## config.mk

```make
export PLATFORM = asap7
export DESIGN_NAME = max3421_reg_ctrl
export DESIGN_NICKNAME = d
export VERILOG_FILES = /design/src/rtl/max3421_pkg.sv /design/src/rtl/max3421_spi_mux.sv /design/src/rtl/max3421_reg_ctrl.sv
export SDC_FILE = /design/constraint.sdc
export NUM_CORES = 1
export LEC_CHECK = 0
export BUFFER_PORTS_ARGS = -buffer_cell BUFx2_ASAP7_75t_R
export CAP_MARGIN = 10
export CORE_UTILIZATION = 40
export CORNER = TC
export CTS_CLUSTER_DIAMETER = 20
export CTS_CLUSTER_SIZE = 25
export DETAILED_ROUTE_END_ITERATION = 8
export GPL_TIMING_DRIVEN = 0
export PLACE_DENSITY = 0.7
export SLEW_MARGIN = 25
export SYNTH_ARGS = -nofsm -noshare
export SYNTH_HDL_FRONTEND = slang
export SYNTH_SLANG_ARGS = --single-unit
```

## constraint.sdc

```tcl
# times in ps, capacitances in fF
create_clock -name clk_in -period 340 [get_ports clk_in]
set_clock_uncertainty 5 [all_clocks]
set_input_delay 68 -clock clk_in [delete_from_list [all_inputs] [get_ports clk_in]]
set_output_delay 68 -clock clk_in [all_outputs]
set_load 5 [all_outputs]
```

## src/rtl/max3421_pkg.sv

```systemverilog
`default_nettype none
// ============================================================================
// Module      : max3421_pkg
// Description : Shared types and helpers for the MAX3421 register-access
//               controller. Holds the controller state encoding, the transfer
//               direction constants and the command-byte builders.
// Revision    : 1.0 - initial release
// ============================================================================
package max3421_pkg;

    // Controller states.
    typedef enum logic [2:0] {
        IDLE     = 3'd0,
        WR_WAIT  = 3'd1,
        RD_WAIT  = 3'd2,
        RD_GUARD = 3'd3,
        RESP     = 3'd4
    } state_t;

    // Direction bit carried in the MAX3421 command byte.
    localparam logic DIR_WRITE = 1'b1;
    localparam logic DIR_READ  = 1'b0;

    // MAX3421 command byte: register number in [7:3], direction in bit 1,
    // bits 2 and 0 always zero.
    function automatic logic [7:0] mk_cmd(input logic [4:0] reg_addr,
                                          input logic       dir);
        return {reg_addr, 1'b0, dir, 1'b0};
    endfunction

    // The engines shift their message LSB first, while the MAX3421 expects
    // each byte MSB first. Reversing the byte puts bit 7 into message bit 0.
    function automatic logic [7:0] wire_order8(input logic [7:0] data_byte);
        logic [7:0] v_rev;
        for (int i = 0; i < 8; i++) begin
            v_rev[i] = data_byte[7 - i];
        end
        return v_rev;
    endfunction

endpackage
`default_nettype wire

```

## src/rtl/max3421_spi_mux.sv

```systemverilog
`default_nettype none
// ============================================================================
// Module      : max3421_spi_mux
// Description : Combinational SPI pin multiplexer. Routes either the write
//               engine's or the read engine's pins onto the physical bus, or
//               parks the bus in its released state.
// Ports       : i_release            - 1 = drive idle levels (n_ss=1, 0, 0)
//               i_sel_rd             - 1 = read engine owns the bus
//               i_wr_n_ss/mosi/sclk  - write engine pins
//               i_rd_n_ss/mosi/sclk  - read engine pins
//               o_n_ss/o_mosi/o_sclk - physical SPI pins
// Revision    : 1.0 - initial release
// ============================================================================
module max3421_spi_mux (
    input  logic i_release,
    input  logic i_sel_rd,
    input  logic i_wr_n_ss,
    input  logic i_wr_mosi,
    input  logic i_wr_sclk,
    input  logic i_rd_n_ss,
    input  logic i_rd_mosi,
    input  logic i_rd_sclk,
    output logic o_n_ss,
    output logic o_mosi,
    output logic o_sclk
);

    always_comb begin
        o_n_ss = 1'b1;
        o_mosi = 1'b0;
        o_sclk = 1'b0;
        if (!i_release) begin
            if (i_sel_rd) begin
                o_n_ss = i_rd_n_ss;
                o_mosi = i_rd_mosi;
                o_sclk = i_rd_sclk;
            end else begin
                o_n_ss = i_wr_n_ss;
                o_mosi = i_wr_mosi;
                o_sclk = i_wr_sclk;
            end
        end
    end

endmodule
`default_nettype wire

```

## src/rtl/max3421_reg_ctrl.sv

```systemverilog
`default_nettype none
// ============================================================================
// Module      : max3421_reg_ctrl
// Description : MAX3421 register-access controller. Accepts one register
//               write or single-byte read at a time, builds the wire-ordered
//               command message, sequences the matching SPI engine, muxes the
//               engines onto one bus and returns one response per request.
// Ports       : clk_in, rst_in (async, active-high)
//               req_*            - request channel (valid/ready)
//               rsp_*            - one-cycle response pulse, data, error
//               busy_out         - controller not idle
//               wr_* / rd_*      - write / read engine control and status
//               wr_/rd_ pin ins  - engine SPI pins
//               n_ss/mosi/sclk   - physical SPI pins
// Parameters  : GUARD_CYCLES (>= 1) idle cycles after a read or timeout
//               TIMEOUT_CYCLES      cycles allowed for engine completion
// Revision    : 1.0 - initial release
// ============================================================================
module max3421_reg_ctrl #(
    parameter int GUARD_CYCLES   = 8,
    parameter int TIMEOUT_CYCLES = 1024
) (
    input  logic        clk_in,
    input  logic        rst_in,
    input  logic        req_valid_in,
    output logic        req_ready_out,
    input  logic        req_write_in,
    input  logic [4:0]  req_reg_in,
    input  logic [7:0]  req_data_in,
    output logic        rsp_valid_out,
    output logic [7:0]  rsp_data_out,
    output logic        rsp_err_out,
    output logic        busy_out,
    output logic [15:0] wr_msg_out,
    output logic        wr_valid_out,
    input  logic        wr_done_in,
    output logic [8:0]  rd_msg_out,
    output logic        rd_valid_out,
    input  logic        rd_byte_valid_in,
    input  logic [7:0]  rd_byte_in,
    input  logic        wr_n_ss_in,
    input  logic        wr_mosi_in,
    input  logic        wr_sclk_in,
    input  logic        rd_n_ss_in,
    input  logic        rd_mosi_in,
    input  logic        rd_sclk_in,
    output logic        n_ss_out,
    output logic        mosi_out,
    output logic        sclk_out
);
    import max3421_pkg::*;

    localparam int c_TO_W = $clog2(TIMEOUT_CYCLES + 1);
    localparam int c_GD_W = $clog2(GUARD_CYCLES + 1);
    localparam logic [c_TO_W-1:0] c_TO_LIMIT = c_TO_W'(TIMEOUT_CYCLES);
    localparam logic [c_GD_W-1:0] c_GD_LAST  = c_GD_W'(GUARD_CYCLES - 1);

    state_t              r_state;
    state_t              w_state_nxt;
    logic [c_TO_W-1:0]   r_to_cnt;
    logic [c_GD_W-1:0]   r_guard_cnt;
    logic                r_sel_rd;
    logic                r_err;
    logic [7:0]          r_rd_byte;
    logic [15:0]         r_wr_msg;
    logic [8:0]          r_rd_msg;

    logic                w_idle;
    logic                w_accept;
    logic                w_in_wait;
    logic                w_byte_take;
    logic                w_timeout;
    logic                w_wr_valid;
    logic                w_rd_valid;
    logic                w_rsp_valid;

    assign w_idle      = (r_state == IDLE);
    assign w_accept    = w_idle && req_valid_in;
    assign w_in_wait   = (r_state == WR_WAIT) || (r_state == RD_WAIT);
    assign w_byte_take = (r_state == RD_WAIT) && rd_byte_valid_in;

    // A completion seen on the same edge the limit is reached wins over the
    // timeout, so a late but valid transfer is never reported as an error.
    assign w_timeout = (((r_state == WR_WAIT) && !wr_done_in) ||
                        ((r_state == RD_WAIT) && !rd_byte_valid_in)) &&
                       (r_to_cnt == c_TO_LIMIT);

    // ------------------------------------------------------------------
    // State register
    // ------------------------------------------------------------------
    always_ff @(posedge clk_in or posedge rst_in) begin
        if (rst_in) begin
            r_state <= IDLE;
        end else begin
            r_state <= w_state_nxt;
        end
    end

    // ------------------------------------------------------------------
    // Next state and state-decoded outputs. The engine valids are pure
    // state decodes, so they fall on the very edge that samples the
    // engine's done/byte pulse and the engine never sees a restart.
    // ------------------------------------------------------------------
    always_comb begin
        w_state_nxt = r_state;
        w_wr_valid  = 1'b0;
        w_rd_valid  = 1'b0;
        w_rsp_valid = 1'b0;
        unique case (r_state)
            IDLE: begin
                if (req_valid_in) begin
                    w_state_nxt = req_write_in ? WR_WAIT : RD_WAIT;
                end
            end
            WR_WAIT: begin
                w_wr_valid = 1'b1;
                if (wr_done_in) begin
                    w_state_nxt = RESP;
                end else if (w_timeout) begin
                    w_state_nxt = RD_GUARD;
                end
            end
            RD_WAIT: begin
                w_rd_valid = 1'b1;
                if (rd_byte_valid_in || w_timeout) begin
                    w_state_nxt = RD_GUARD;
                end
            end
            RD_GUARD: begin
                if (r_guard_cnt == c_GD_LAST) begin
                    w_state_nxt = RESP;
                end
            end
            RESP: begin
                w_rsp_valid = 1'b1;
                w_state_nxt = IDLE;
            end
            default: begin
                w_state_nxt = IDLE;
            end
        endcase
    end

    // ------------------------------------------------------------------
    // Datapath: request capture, read byte, error flag and counters.
    // Counters restart from zero on every state change.
    // ------------------------------------------------------------------
    always_ff @(posedge clk_in or posedge rst_in) begin
        if (rst_in) begin
            r_wr_msg    <= '0;
            r_rd_msg    <= '0;
            r_sel_rd    <= 1'b0;
            r_err       <= 1'b0;
            r_rd_byte   <= '0;
            r_to_cnt    <= '0;
            r_guard_cnt <= '0;
        end else begin
            if (w_accept) begin
                r_sel_rd  <= !req_write_in;
                r_err     <= 1'b0;
                r_rd_byte <= '0;
                if (req_write_in) begin
                    r_wr_msg <= {wire_order8(req_data_in),
                                 wire_order8(mk_cmd(req_reg_in, DIR_WRITE))};
                end else begin
                    r_rd_msg <= {1'b0, wire_order8(mk_cmd(req_reg_in, DIR_READ))};
                end
            end

            if (w_byte_take) begin
                r_rd_byte <= rd_byte_in;
            end

            if (w_timeout) begin
                r_err <= 1'b1;
            end

            if (w_in_wait && (w_state_nxt == r_state)) begin
                r_to_cnt <= r_to_cnt + c_TO_W'(1);
            end else begin
                r_to_cnt <= '0;
            end

            if ((r_state == RD_GUARD) && (w_state_nxt == RD_GUARD)) begin
                r_guard_cnt <= r_guard_cnt + c_GD_W'(1);
            end else begin
                r_guard_cnt <= '0;
            end
        end
    end

    // ------------------------------------------------------------------
    // Outputs
    // ------------------------------------------------------------------
    assign req_ready_out = w_idle;
    assign busy_out      = !w_idle;
    assign wr_valid_out  = w_wr_valid;
    assign rd_valid_out  = w_rd_valid;
    assign wr_msg_out    = r_wr_msg;
    assign rd_msg_out    = r_rd_msg;
    assign rsp_valid_out = w_rsp_valid;
    assign rsp_data_out  = w_rsp_valid ? r_rd_byte : 8'h00;
    assign rsp_err_out   = w_rsp_valid && r_err;

    max3421_spi_mux u_spi_mux (
        .i_release (w_idle),
        .i_sel_rd  (r_sel_rd),
        .i_wr_n_ss (wr_n_ss_in),
        .i_wr_mosi (wr_mosi_in),
        .i_wr_sclk (wr_sclk_in),
        .i_rd_n_ss (rd_n_ss_in),
        .i_rd_mosi (rd_mosi_in),
        .i_rd_sclk (rd_sclk_in),
        .o_n_ss    (n_ss_out),
        .o_mosi    (mosi_out),
        .o_sclk    (sclk_out)
    );

endmodule
`default_nettype wire

```

==> impl.org, run 1 <==
** Status
- Outcome :: finished, final reports clean

** Drt
- The final route contains ~2500 vias.
- After detailed routing, the M4 layer carries between 60 and 70 um of wire.
- 1st-iter DRT viols :: 52
- Post-route DRC :: 0
- For this block, wires on M2 add up to ~240 um.
- Dividing the detail-routed via count by the number of cells gives ~5.7.
- Dividing the detail-routed wire length by the instance count gives 1.51 um.
- Wire length on M3 :: 302 um
- Number of nets still failing antenna checks after routing :: 0
- Router iterations before antenna repair :: 3
- The routed design has ~650 um of wire.

** Layout
- Cells with a size suffix above 1 make up 39.6% of the layout.
- Registers take 17.8 um2.
- Compared with the post-synthesis result, the final layout area differs by 31.7%.
- Fillers :: roughly 470
- Antenna diodes :: 0
- Summing all multi-input logic gate instances after layout gives between 10 and 15 um2.
- Final standard cell count with taps included and fillers excluded :: between 400 and 500
- Final Net Count :: roughly 400
- Post-route design area :: 44.6 um2

** Worst setup path
- Critical path required time :: 267 ps
- Most repeated library cell on the critical path :: BUFx6f
- Along the worst path, the maximum fanout reaches 10.
- Startpoint Class :: flop
- The worst setup path is of the reg2out kind.
- Delay contributed by the slowest stage of the critical path :: about 73 ps
- Walking the worst path, the cells encountered are BUFx6f > OR3x1 > BUFx6f > INVx1 > BUFx2.
- Among all stages on the critical path, the largest delay is contributed by DFFASRHQNx1.
- Arrival @ worst endpoint :: between 200 and 300 ps
- Type of element capturing the critical path :: output pin

** Clock network
- TritonCTS buffer count :: 5
- Max clock buf depth :: 2
- For the worst-skew pair, the clock arrives at the later sink with an insertion delay of 57 ps.
- CTS tree :: done
- Total number of clock tree sinks :: 47
- Clock-pin slew reported for the worst setup and hold paths after clock tree synthesis :: around 44 ps
- Hold Buf Count CTS :: 0
- Number of H-tree branching levels :: 2
- The tree is rooted in a BUFx2.

** GRT
- Vias in the first global route :: about 2400
- Total GRT Usage :: approximately 6.5%
- Entering global routing, the biggest net connects 22 pins.
- Global route overflow :: 0
- First-pass GRT wire length :: 1.06 mm

** Synth
- Count of synthesis-stage warnings from yosys :: 1
- Cell count after synthesis :: 236
- Counting flops and latches in the post-synthesis netlist gives 47.
- Most instantiated library cell after synthesis :: DFFASRHQNx1
- Fraction of synthesis flops using an asynchronous set or reset pin :: 100%
- Summed over all instances, the cell type with the most area after synthesis is DFFASRHQNx1.
- Synth Flop Type :: DFFASRHQNx1
- For this run, the register share of the synthesized area comes to a little over half.
- In this run the mean area of a mapped cell was ~0.14 um2.
- The share of synthesized area in the top cell type comes to 52.6%.
- Mapped Area :: about 34 um2
- Counting distinct cell types in the post-synthesis netlist gives 27.
- Largest cells by area after synthesis :: DFFASRHQNx1, OA21x2, AO21x1
- Leading post-synthesis cells by instance count :: DFFASRHQNx1, INVx1, AO21x1

** STA
- The final count of hold timing violations was 0.
- Based on the critical path, the design can be clocked at up to 3040 MHz.
- Pin slew with the least headroom to its limit :: approximately 60 ps
- Setup violations remaining at the end of the flow were counted as 0.
- Crit path time final :: approximately 330 ps
- The max-slew violation count is 0.
- In the final timing run, aggregate negative setup slack is 0 ps.
- Unrepaired setup endpoints after global routing :: false
- Post-route fraction of the period consumed by the critical path :: a little over nine tenths
- Slew margin rel. :: ~80%

** Flow run
- The tool flagged a number of max-cap violations equal to 0.

** Place
- The count of buffers added on input and output ports is 66.
- In this run, placement finished with an instance count of 421.
- Final weighted congestion of routability-driven global placement :: approximately 0.52
- Once detailed placement completed, the half-perimeter wirelength came to slightly above 500 um.
- Post-Place Cell Area :: ~43 um2

** Die
- Area enclosed by the die boundary :: 125 um2
- Die outline height :: approximately 11 um
- Rows :: 33
- The floorplan step defined a core boundary enclosing a little over 80 um2.
- Effective utilization at floorplan :: a little over two fifths
- Horizontal extent of the die :: about 11 um
- In this run the count of I/O pins placed on the die edge is between 70 and 80.

** Power
- In this run, the combinational gates consume 53.0% of the power.
- Seq pwr share :: 35.5%
- Maximum VDD drop :: 3920 uV
- Internal Pwr Total :: roughly 0.00044 W
- Switching part of the total :: between 40 and 50%
- Clock share of power :: a little under an eighth
- Sw Pwr :: 0.000300 W
- Post-route total power :: roughly 0.00074 W
- Static leakage power :: about 31 nW
- Power per unit of standard cell area :: ~17000 nW/um2

** Min path
- The path class of the tightest hold or removal check is in2async.
==> worst paths after layout <==
check	from	end	slack, ps	cells after the start
worst max-delay path	r_state[2]	rsp_valid_out	11	5
worst min-delay path	rst_in	wr_msg_out[15]	7	2
worst max register to register	r_state[0]	r_to_cnt[3]	29	8
worst min register to register	wr_msg_out[6]	wr_msg_out[6]	60	2
max in group asynchronous	rst_in	r_state[2]	230	4
min in group clk_in	req_data_in[5]	wr_msg_out[10]	19	2
==> cell type report <==
type                       count  area share, %
buffer                        17           3.17
tap                           66           4.31
timing repair buffer          71           12.7
tie                           53           5.20
inverter                      39           3.86
clock inverter                 2          0.392
clock buffer                   6           1.27
multi-input combinational    131           29.2
sequential                    47           39.9
==> per-stage QoR <==
stage / worst slack [ps] / hold slack (ps) / utilization (%)
6_report: 11.5 / 7.16 / 54.9
5_1_grt: 1.85 / 3.53 / 54.9
4_1_cts: 0.575 / 5.57 / 54.4
3_5_place_dp: 37.6 / 63.1 / 53.3
3_3_place_gp: 35.6 / 62.7 / 52.7
2_1_floorplan: 51.1 / 63.0 / -
==> state kept, by name, indices dropped and copies added, names as in the netlist <==
name / count
r_err: 1
r_guard_cnt: 4
r_rd_byte: 8
r_sel_rd: 1
r_state: 3
r_to_cnt: 11
rd_msg_out: 5
wr_msg_out: 14
==> metal layers <==
metal	track usage (%)	part of all wire (%)	up-vias
M7	0	0	-
M6	0	0	0
M5	2.76	6.7	0
M4	2.66	10	45
M3	12.5	46	137
M2	14.0	37	1309
M1	-	-	978
==> power by group through the flow <==
stage          clock [W]  sequential [W]  combinational (W)
6_report       0.0000859        0.000264           0.000394
5_1_grt        0.0000916        0.000268           0.000414
4_1_cts        0.0000873        0.000264           0.000394
3_5_place_dp           0        0.000273           0.000385
3_3_place_gp           0        0.000273           0.000381
2_1_floorplan          0        0.000269           0.000305
==> cells in the final DEF (no fill, tap or decap), drive strengths merged, types with 6 or more instances in the layout <==
cell type	n
AND2	15
AND3	14
AO21	22
AO32	9
BUF	94
DFFASRHQN	47
INV	41
NAND2	6
NOR2	12
OA21	21
TIEHI	47
TIELO	6
==> critical path, delay by kind of cell (launching register included) <==
kind                   cells  cell delay [ps]
buffers and inverters      4               90
DFF                        1               73
and+or+nand+nor            1               32
==> cell families after synthesis <==
| logic type | synth area share, % |
|---|---|
| simple gates | 17.9 |
| other cells | 0.258 |
| xor+xnor | 2.41 |
| buf+inv | 8.74 |
| flops | 52.6 |
| compound gates | 18.1 |
==> repair_timing <==
item,4_1_cts,5_1_grt
setup endpoints to repair,11,11
pin swaps,0,0
setup buffers,2,1
gates resized for setup,2,13
Power figures use the tool's default switching activity.
==> run 2: changes to the inputs <==
Settings changed: CTS_BUF_LIST set to BUFx8_ASAP7_75t_R.
==> impl.org, run 2 (synthesis gave the netlist of run 1 again) <==
** STA
- Hold slack final :: 19.7 ps (+12.5 ps)
- Maximum clock rate :: 3050 MHz (+0.35%)
- Post-route fraction of the period consumed by the critical path :: 96.3% (-0.34 points)
- Slew margin rel. :: 81.5% (+0.12 points)
- Pin slew with the least headroom to its limit :: 59.2 ps (-0.382 ps)
- Slew Limit Fails :: 0 (unchanged)
- The final count of hold timing violations was 0 (unchanged).
- Final Setup Violations :: 0 (unchanged)
- Setup repair after global routing left no endpoint under its margin.
- Setup TNS :: 0 ps (unchanged)
- The minimum clock period after layout is 327 ps (-1.14 ps).

** Worst setup path
- Number of cell instances on the worst register-to-register path :: 8 (unchanged)
- Crit path from :: r_state[2]
- Worst setup path category :: reg2out
- Reg-to-reg critical path endpoint :: r_to_cnt[9]
- The startpoint identified for the worst register-to-register timing path is r_state[0].
- The data required time of the worst path came to 267 ps (about the same).
- The signal arrival time at the worst endpoint is 254 ps (about the same).
- STA classifies the critical path endpoint as an output pin.
- The largest fanout on the critical path came to 10 (unchanged).
- Setup slack of the most critical reg-to-reg path :: 34 ps (+5 ps)
- The critical path ends at rsp_err_out.
- STA classifies the critical path startpoint as a flop.

** Place
- Final weighted congestion of routability-driven global placement :: 0.523 (unchanged)
- Port bufs :: 66 (unchanged)
- Post-Place Cell Area :: 43.3 um2 (unchanged)
- Half-perimeter wire length of the detailed placement result :: 509 um (unchanged)

** Drt
- Sum of M4 wire segment lengths after detailed routing :: 71 um (+9.2%)
- Post-route M2 wirelength :: 235 um (-2.5%)
- Via count of the routed design :: 2477 (+0.32%)
- Average detailed-routed wire length per instance :: 1.52 um (+0.23%)
- The residual antenna-violating net count after detailed routing came to 0 (unchanged).
- Via density per instance :: 5.75 (+0.56%)
- The M3 wirelength from detailed routing was 300 um (-0.66%).
- Post-route DRC :: 0 (unchanged)
- 1st-iter DRT viols :: 62 (+19%)
- Total wirelength of the detailed-routed design :: 653 um (unchanged)
- Router iterations before antenna repair :: 2 (-1)

** Power
- Maximum VDD drop :: 4440 uV (+13%)
- The cell area power density is 17200 nW/um2 (+3.2%).
- The static leakage was 30.6 nW (-2.2%).

** Layout
- The cell area after layout is 44.6 um2 (unchanged).
- The net count reported at finish came to 397 (-0.25%).
- The number of inserted filler cells in the final layout came to 472 (+0.21%).
- Antenna diodes :: 0 (unchanged)
- Number of flip-flops in the largest register :: 14 (unchanged)
- Leaving out fill and tap cells, the most frequent cell in the layout is BUFx2.
- Fraction of final layout cells with drive strength greater than 1 :: 39.5% (-0.17 points)
- The relative area change from synthesis to final layout came to 31.7% (unchanged).
- Commonest cells after routing, fill and taps aside :: BUFx2, DFFASRHQNx1, TIEHIx1

** Status
- The flow ran to the end, and the final reports show no timing, DRC or antenna violations.

** Clock network
- Cell at the root of the clock tree :: BUFx8
- Number of H-tree branching levels :: 2 (unchanged)
- The count of hold buffers inserted by post-cts repair is 0 (unchanged).
- The clock transition at the registers of the reported paths came to 19 ps (-25 ps).
- The maximum buffer depth of the clock tree came to 2 (unchanged).
- TritonCTS built the clock tree.
- The clock sink total came to 47 (unchanged).
- The number of buffers created by CTS was 5 (unchanged).
- Clock latency reported for the late side of the worst-skew pair :: 50 ps (-7 ps)

** Flow run
- Reported max-cap violation count :: 0 (unchanged)

** GRT
- Vias in the first global route :: 2394 (-0.042%)
- First-pass GRT wire length :: 1.06 mm (+0.38%)
- Total GRT Usage :: 6.60% (+0.11 points)
- The maximum number of pins on one net before global-route repair came to 22 (unchanged).
- Global route overflow :: 0 (unchanged)

** Die
- The height of the die was 11.2 um (unchanged).
- The die footprint was 125 um2 (unchanged).
- Effective utilization at floorplan :: 41.7% (unchanged)
- The floorplan core area is 81.3 um2 (unchanged).
- The row count was 33 (unchanged).
- The horizontal extent of the die was 11.2 um (unchanged).
- The number of top-level design ports was 75 (unchanged).

** Min path
- Tightest Hold Check Type :: in2async
[run 2: cell types whose count changed in the layout (fill, tap and decap cells not counted), sizes merged]
cell | previous run | this run
BUF | 94 | 92
INV | 41 | 42
[run 2: metal layers]
layer	GRT usage (%)	part of all wire, %	vias up
M1	-	-	976
M3	12.5	46	141
M5	3.27	7.0	0
M7	0	0	-
M2	14.1	36	1312
M6	0	0	0
M4	2.76	11	48
[run 2: how the worst min path moves through the flow]
stage          slack [ps]           start             end  depth (start not counted)
2_1_floorplan          63  r_guard_cnt[3]      r_state[2]                          1
5_1_grt                20          rst_in  wr_msg_out[15]                          2
4_1_cts                21          rst_in  wr_msg_out[15]                          2
3_5_place_dp           63   wr_msg_out[6]   wr_msg_out[6]                          2
3_3_place_gp           63   wr_msg_out[6]   wr_msg_out[6]                          2
6_report               20          rst_in  wr_msg_out[15]                          2
[run 2: cell type report]
| class | count | area [um2] | area share [%] |
|---|---|---|---|
| clock inverters | 3 | 0.233 | 0.523 |
| inverters | 39 | 1.72 | 3.86 |
| flip-flops and latches | 47 | 17.8 | 39.9 |
| clock buffers | 5 | 0.875 | 1.96 |
| multi-input cells | 131 | 13.0 | 29.2 |
| repair buffers | 70 | 5.45 | 12.2 |
| tie cells | 53 | 2.32 | 5.20 |
| well taps | 66 | 1.92 | 4.31 |
| plain buffers | 17 | 1.27 | 2.84 |
[run 2: worst max-delay path: stages, from the launching register on]
cell and delay (ps):
DFFASRHQNx1 61, BUFx2 36, OR3x1 33, BUFx3 30, NOR2x1 13, BUFx2 29
[run 2: report_power, final]
part | switching [W] | total, W | internal [W]
clock network | 0.0000565 | 0.000111 | 0.0000541
logic | 0.000211 | 0.000391 | 0.000180
registers | 0.0000332 | 0.000266 | 0.000233
[run 2: through the flow]
step,worst slack (ps),util (%),power [W],instances
2_1_floorplan,51.1,-,0.000575,287
3_3_place_gp,35.6,52.7,0.000654,419
3_5_place_dp,37.6,53.3,0.000658,421
4_1_cts,2.33,54.9,0.000773,431
5_1_grt,3.29,54.9,0.000798,431
6_report,12.6,54.9,0.000768,431
[run 2: what timing repair did]
item                                    4_1_cts  5_1_grt
endpoints found under the setup margin       10       10
setup buffers                                 2        0
pin swaps                                     0        0
resized for setup                             0        1
==> run 3: changes to the inputs <==
Settings changed: BUFFER_PORTS_ARGS -buffer_cell BUFx2_ASAP7_75t_R to -buffer_cell BUFx4_ASAP7_75t_R, CORE_ASPECT_RATIO set to 1.1.
==> impl.org, run 3 (synthesis gave the netlist of run 1 again) <==
** Status
- The flow ran to the end, and the final reports show no timing, DRC or antenna violations.

** STA
- The minimum clock period after layout was 326 ps (-1.71 ps).
- The final clock period utilization by the worst path was 95.8% (-0.50 points).
- The aggregate negative setup slack was 0 ps (unchanged).
- Pin slew with the least headroom to its limit :: 61.1 ps (+1.96 ps)
- Hold slack final :: 31.4 ps (+11.8 ps)
- Setup repair after global routing left no endpoint under its margin.
- The total of endpoints with negative setup slack in the final report was 0 (unchanged).
- Slew Limit Fails :: 0 (unchanged)
- Number of hold-slack violations in the final timing report :: 0 (unchanged)
- The maximum clock rate is 3070 MHz (+0.52%).
- The relative slew slack is 80.9% (-0.61 points).

** Layout
- Number of flip-flops in the largest register :: 14 (unchanged)
- Most common cell after layout, fill and taps aside :: BUFx4
- The number of inserted filler cells in the final layout is 483 (+2.3%).
- Fraction of final layout cells with drive strength greater than 1 :: 38.9% (-0.55 points)
- The cell area after layout was 46.6 um2 (+4.4%).
- The storage element area came to 17.8 um2 (unchanged).
- Relative to the synthesized area, the layout overhead comes to 37.5%.
- Final Net Count :: 397 (unchanged)
- The top cell types in the final layout, fill and taps aside, are BUFx4, DFFASRHQNx1, TIEHIx1.
- The area of the multi-input gates was 13.0 um2 (unchanged).
- Antenna diodes :: 0 (unchanged)

** Die
- The height of the die was 11.7 um (+4.0%).
- Horizontal extent of the die :: 10.8 um (-3.8%)
- The die footprint was 126 um2 (about the same).
- Rows :: 35 (+6.1%)
- Top-level port count :: 75 (unchanged)
- Core Box Area :: 82.2 um2 (+1.0%)
- Effective utilization at floorplan :: 41.2% (-0.43 points)

** Clock network
- TritonCTS buffer count :: 5 (unchanged)
- Max clock buf depth :: 2 (unchanged)
- TritonCTS built the clock tree.
- Hold Buf Count CTS :: 0 (unchanged)
- Number of H-tree branching levels :: 2 (unchanged)
- Clock latency reported for the late side of the worst-skew pair :: 49 ps (about the same)
- Clock-pin slew reported for the worst setup and hold paths after clock tree synthesis :: 18 ps (-2 ps)
- Total number of clock tree sinks :: 47 (unchanged)
- Cell at the root of the clock tree :: BUFx8

** Drt
- The routed length on M4 came to 68 um (-4.2%).
- The detail-routed net length per standard cell came to 1.55 um (+2.3%).
- Via count of the routed design :: 2491 (+0.57%)
- Router iterations before antenna repair :: 3 (+1)
- Number of nets still failing antenna checks after routing :: 0 (unchanged)
- Post-route DRC :: 0 (unchanged)
- The number of vias per cell was 5.73 (-0.36%).
- Wire length on M3 :: 324 um (+8.0%)
- The M2 wire length is 248 um (+5.5%).
- The final routed wirelength across all metal layers came to 674 um (+3.2%).
- The number of design-rule violations left by the first detailed-router iteration was 48 (-23%).

** Worst setup path
- Number of cell instances on the worst register-to-register path :: 8 (unchanged)
- Cell class contributing the biggest share of worst-path delay :: buffers and inverters
- The worst stage delay on the critical path was 59 ps (-2 ps).
- In this run the critical register-to-register path is launched from r_state[0].
- In this run the worst setup path begins at r_state[2].
- The largest fanout on the critical path was 10 (unchanged).
- Reg-to-reg critical path endpoint :: r_to_cnt[4]
- The count of cell instances traversed by the critical path was 5 (unchanged).
- The data required time of the worst path is 267 ps (about the same).
- Type of element capturing the critical path :: output pin
- The setup slack of the most critical reg-to-reg path came to 34 ps (about the same).
- Chain of cells forming the critical path :: BUFx2 > OR3x1 > BUFx3 > NOR2x1 > BUFx4
- Critical path's slowest cell :: DFFASRHQNx1
- The worst setup path is launched from a flop.
- The critical path buffer and inverter count is 3 (unchanged).
- The signal arrival time at the worst endpoint came to 253 ps (-2 ps).
- The critical path is of the reg2out type.

** Power
- Post-route total power :: 0.000794 W (+3.4%)
- Part of the power in combinational logic :: 53.4% (+2.4 points)
- The switching power total is 0.000297 W (-1.3%).
- The static leakage was 34.5 nW (+12%).
- The cell area power density was 17100 nW/um2 (-0.89%).
- The fraction of power consumed by sequential logic was 33.6% (-1.0 points).
- Switching part of the total :: 37.4% (-1.8 points)
- Maximum VDD drop :: 4140 uV (-6.7%)
- Internal Pwr Total :: 0.000497 W (+6.5%)
- Clock share of power :: 13.0% (-1.4 points)

** Place
- Post-Place Cell Area :: 45.4 um2 (+4.7%)
- Half-perimeter wire length of the detailed placement result :: 536 um (+5.3%)
- Port bufs :: 66 (unchanged)
- The routability congestion estimate from global placement was 0.533 (+1.9%).

** Min path
- The path class of the tightest hold or removal check is in2async.

** GRT
- First-pass GRT wire length :: 1.13 mm (+5.9%)
- Maximum number of pins on one net before global-route repair :: 21 (-4.5%)
- Global route overflow :: 0 (unchanged)
- Total GRT Usage :: 6.89% (+0.29 points)
- The number of global-route vias before repair is 2510 (+4.8%).

** Flow run
- The max-capacitance violation count came to 0 (unchanged).
==> run 3: routing by layer <==
metal	global-route usage, %	vias to the layer above	part of all wire (%)
M7	0	-	0
M6	0	0	0
M5	2.10	0	4.9
M4	2.58	45	10
M3	13.7	148	48
M2	15.5	1322	37
M1	-	976	-
==> run 3: final cells by class <==
type	count	share of cell area, %
Inverter	39	3.69
Buffer	17	2.72
Clock buffer	5	1.88
Sequential cell	47	38.3
Tap cell	70	4.38
Multi-Input combinational cell	131	27.9
Timing Repair Buffer	70	15.8
Tie cell	53	4.98
Clock inverter	3	0.313
==> run 3: through the flow <==
step                utilization [%]  instances  worst slack, ps
floorplan                         -        287             51.1
global placement               54.6        423             29.6
detailed placement             55.2        425             28.9
finish                         56.7        435             14.3
CTS                            56.6        434            0.599
global route                   56.7        435             3.28
==> run 3: worst max-delay path by stage <==
stage,end,slack [ps]
finish,rsp_data_out[3],14
global route,rsp_data_out[6],3
CTS,rsp_data_out[3],0.6
detailed placement,r_to_cnt[4],29
global placement,r_to_cnt[9],30
floorplan,r_to_cnt[10],51
==> run 3: what timing repair did <==
| action | 4_1_cts | 5_1_grt |
|---|---|---|
| setup buffers | 1 | 1 |
| setup endpoints to repair | 10 | 11 |
| endpoints found under the hold margin | 0 | 0 |
| gates cloned | 0 | 0 |
| gates resized for setup | 0 | 1 |
==> run 3: worst reg2reg max path, delay by kind of cell, from the launching register on <==
family,cells,stage delay [ps]
AOI/OAI and AO/OA,1,19
buffers and inverters,3,89
DFF,1,65
and+or+nand+nor,4,112
==> run 3: power by group through the flow <==
stage          Combinational, W  Sequential (W)  Clock (W)
2_1_floorplan          0.000305        0.000269          0
3_3_place_gp           0.000413        0.000273          0
3_5_place_dp           0.000419        0.000274          0
4_1_cts                0.000424        0.000268   0.000104
5_1_grt                0.000443        0.000271   0.000109
6_report               0.000424        0.000267   0.000103
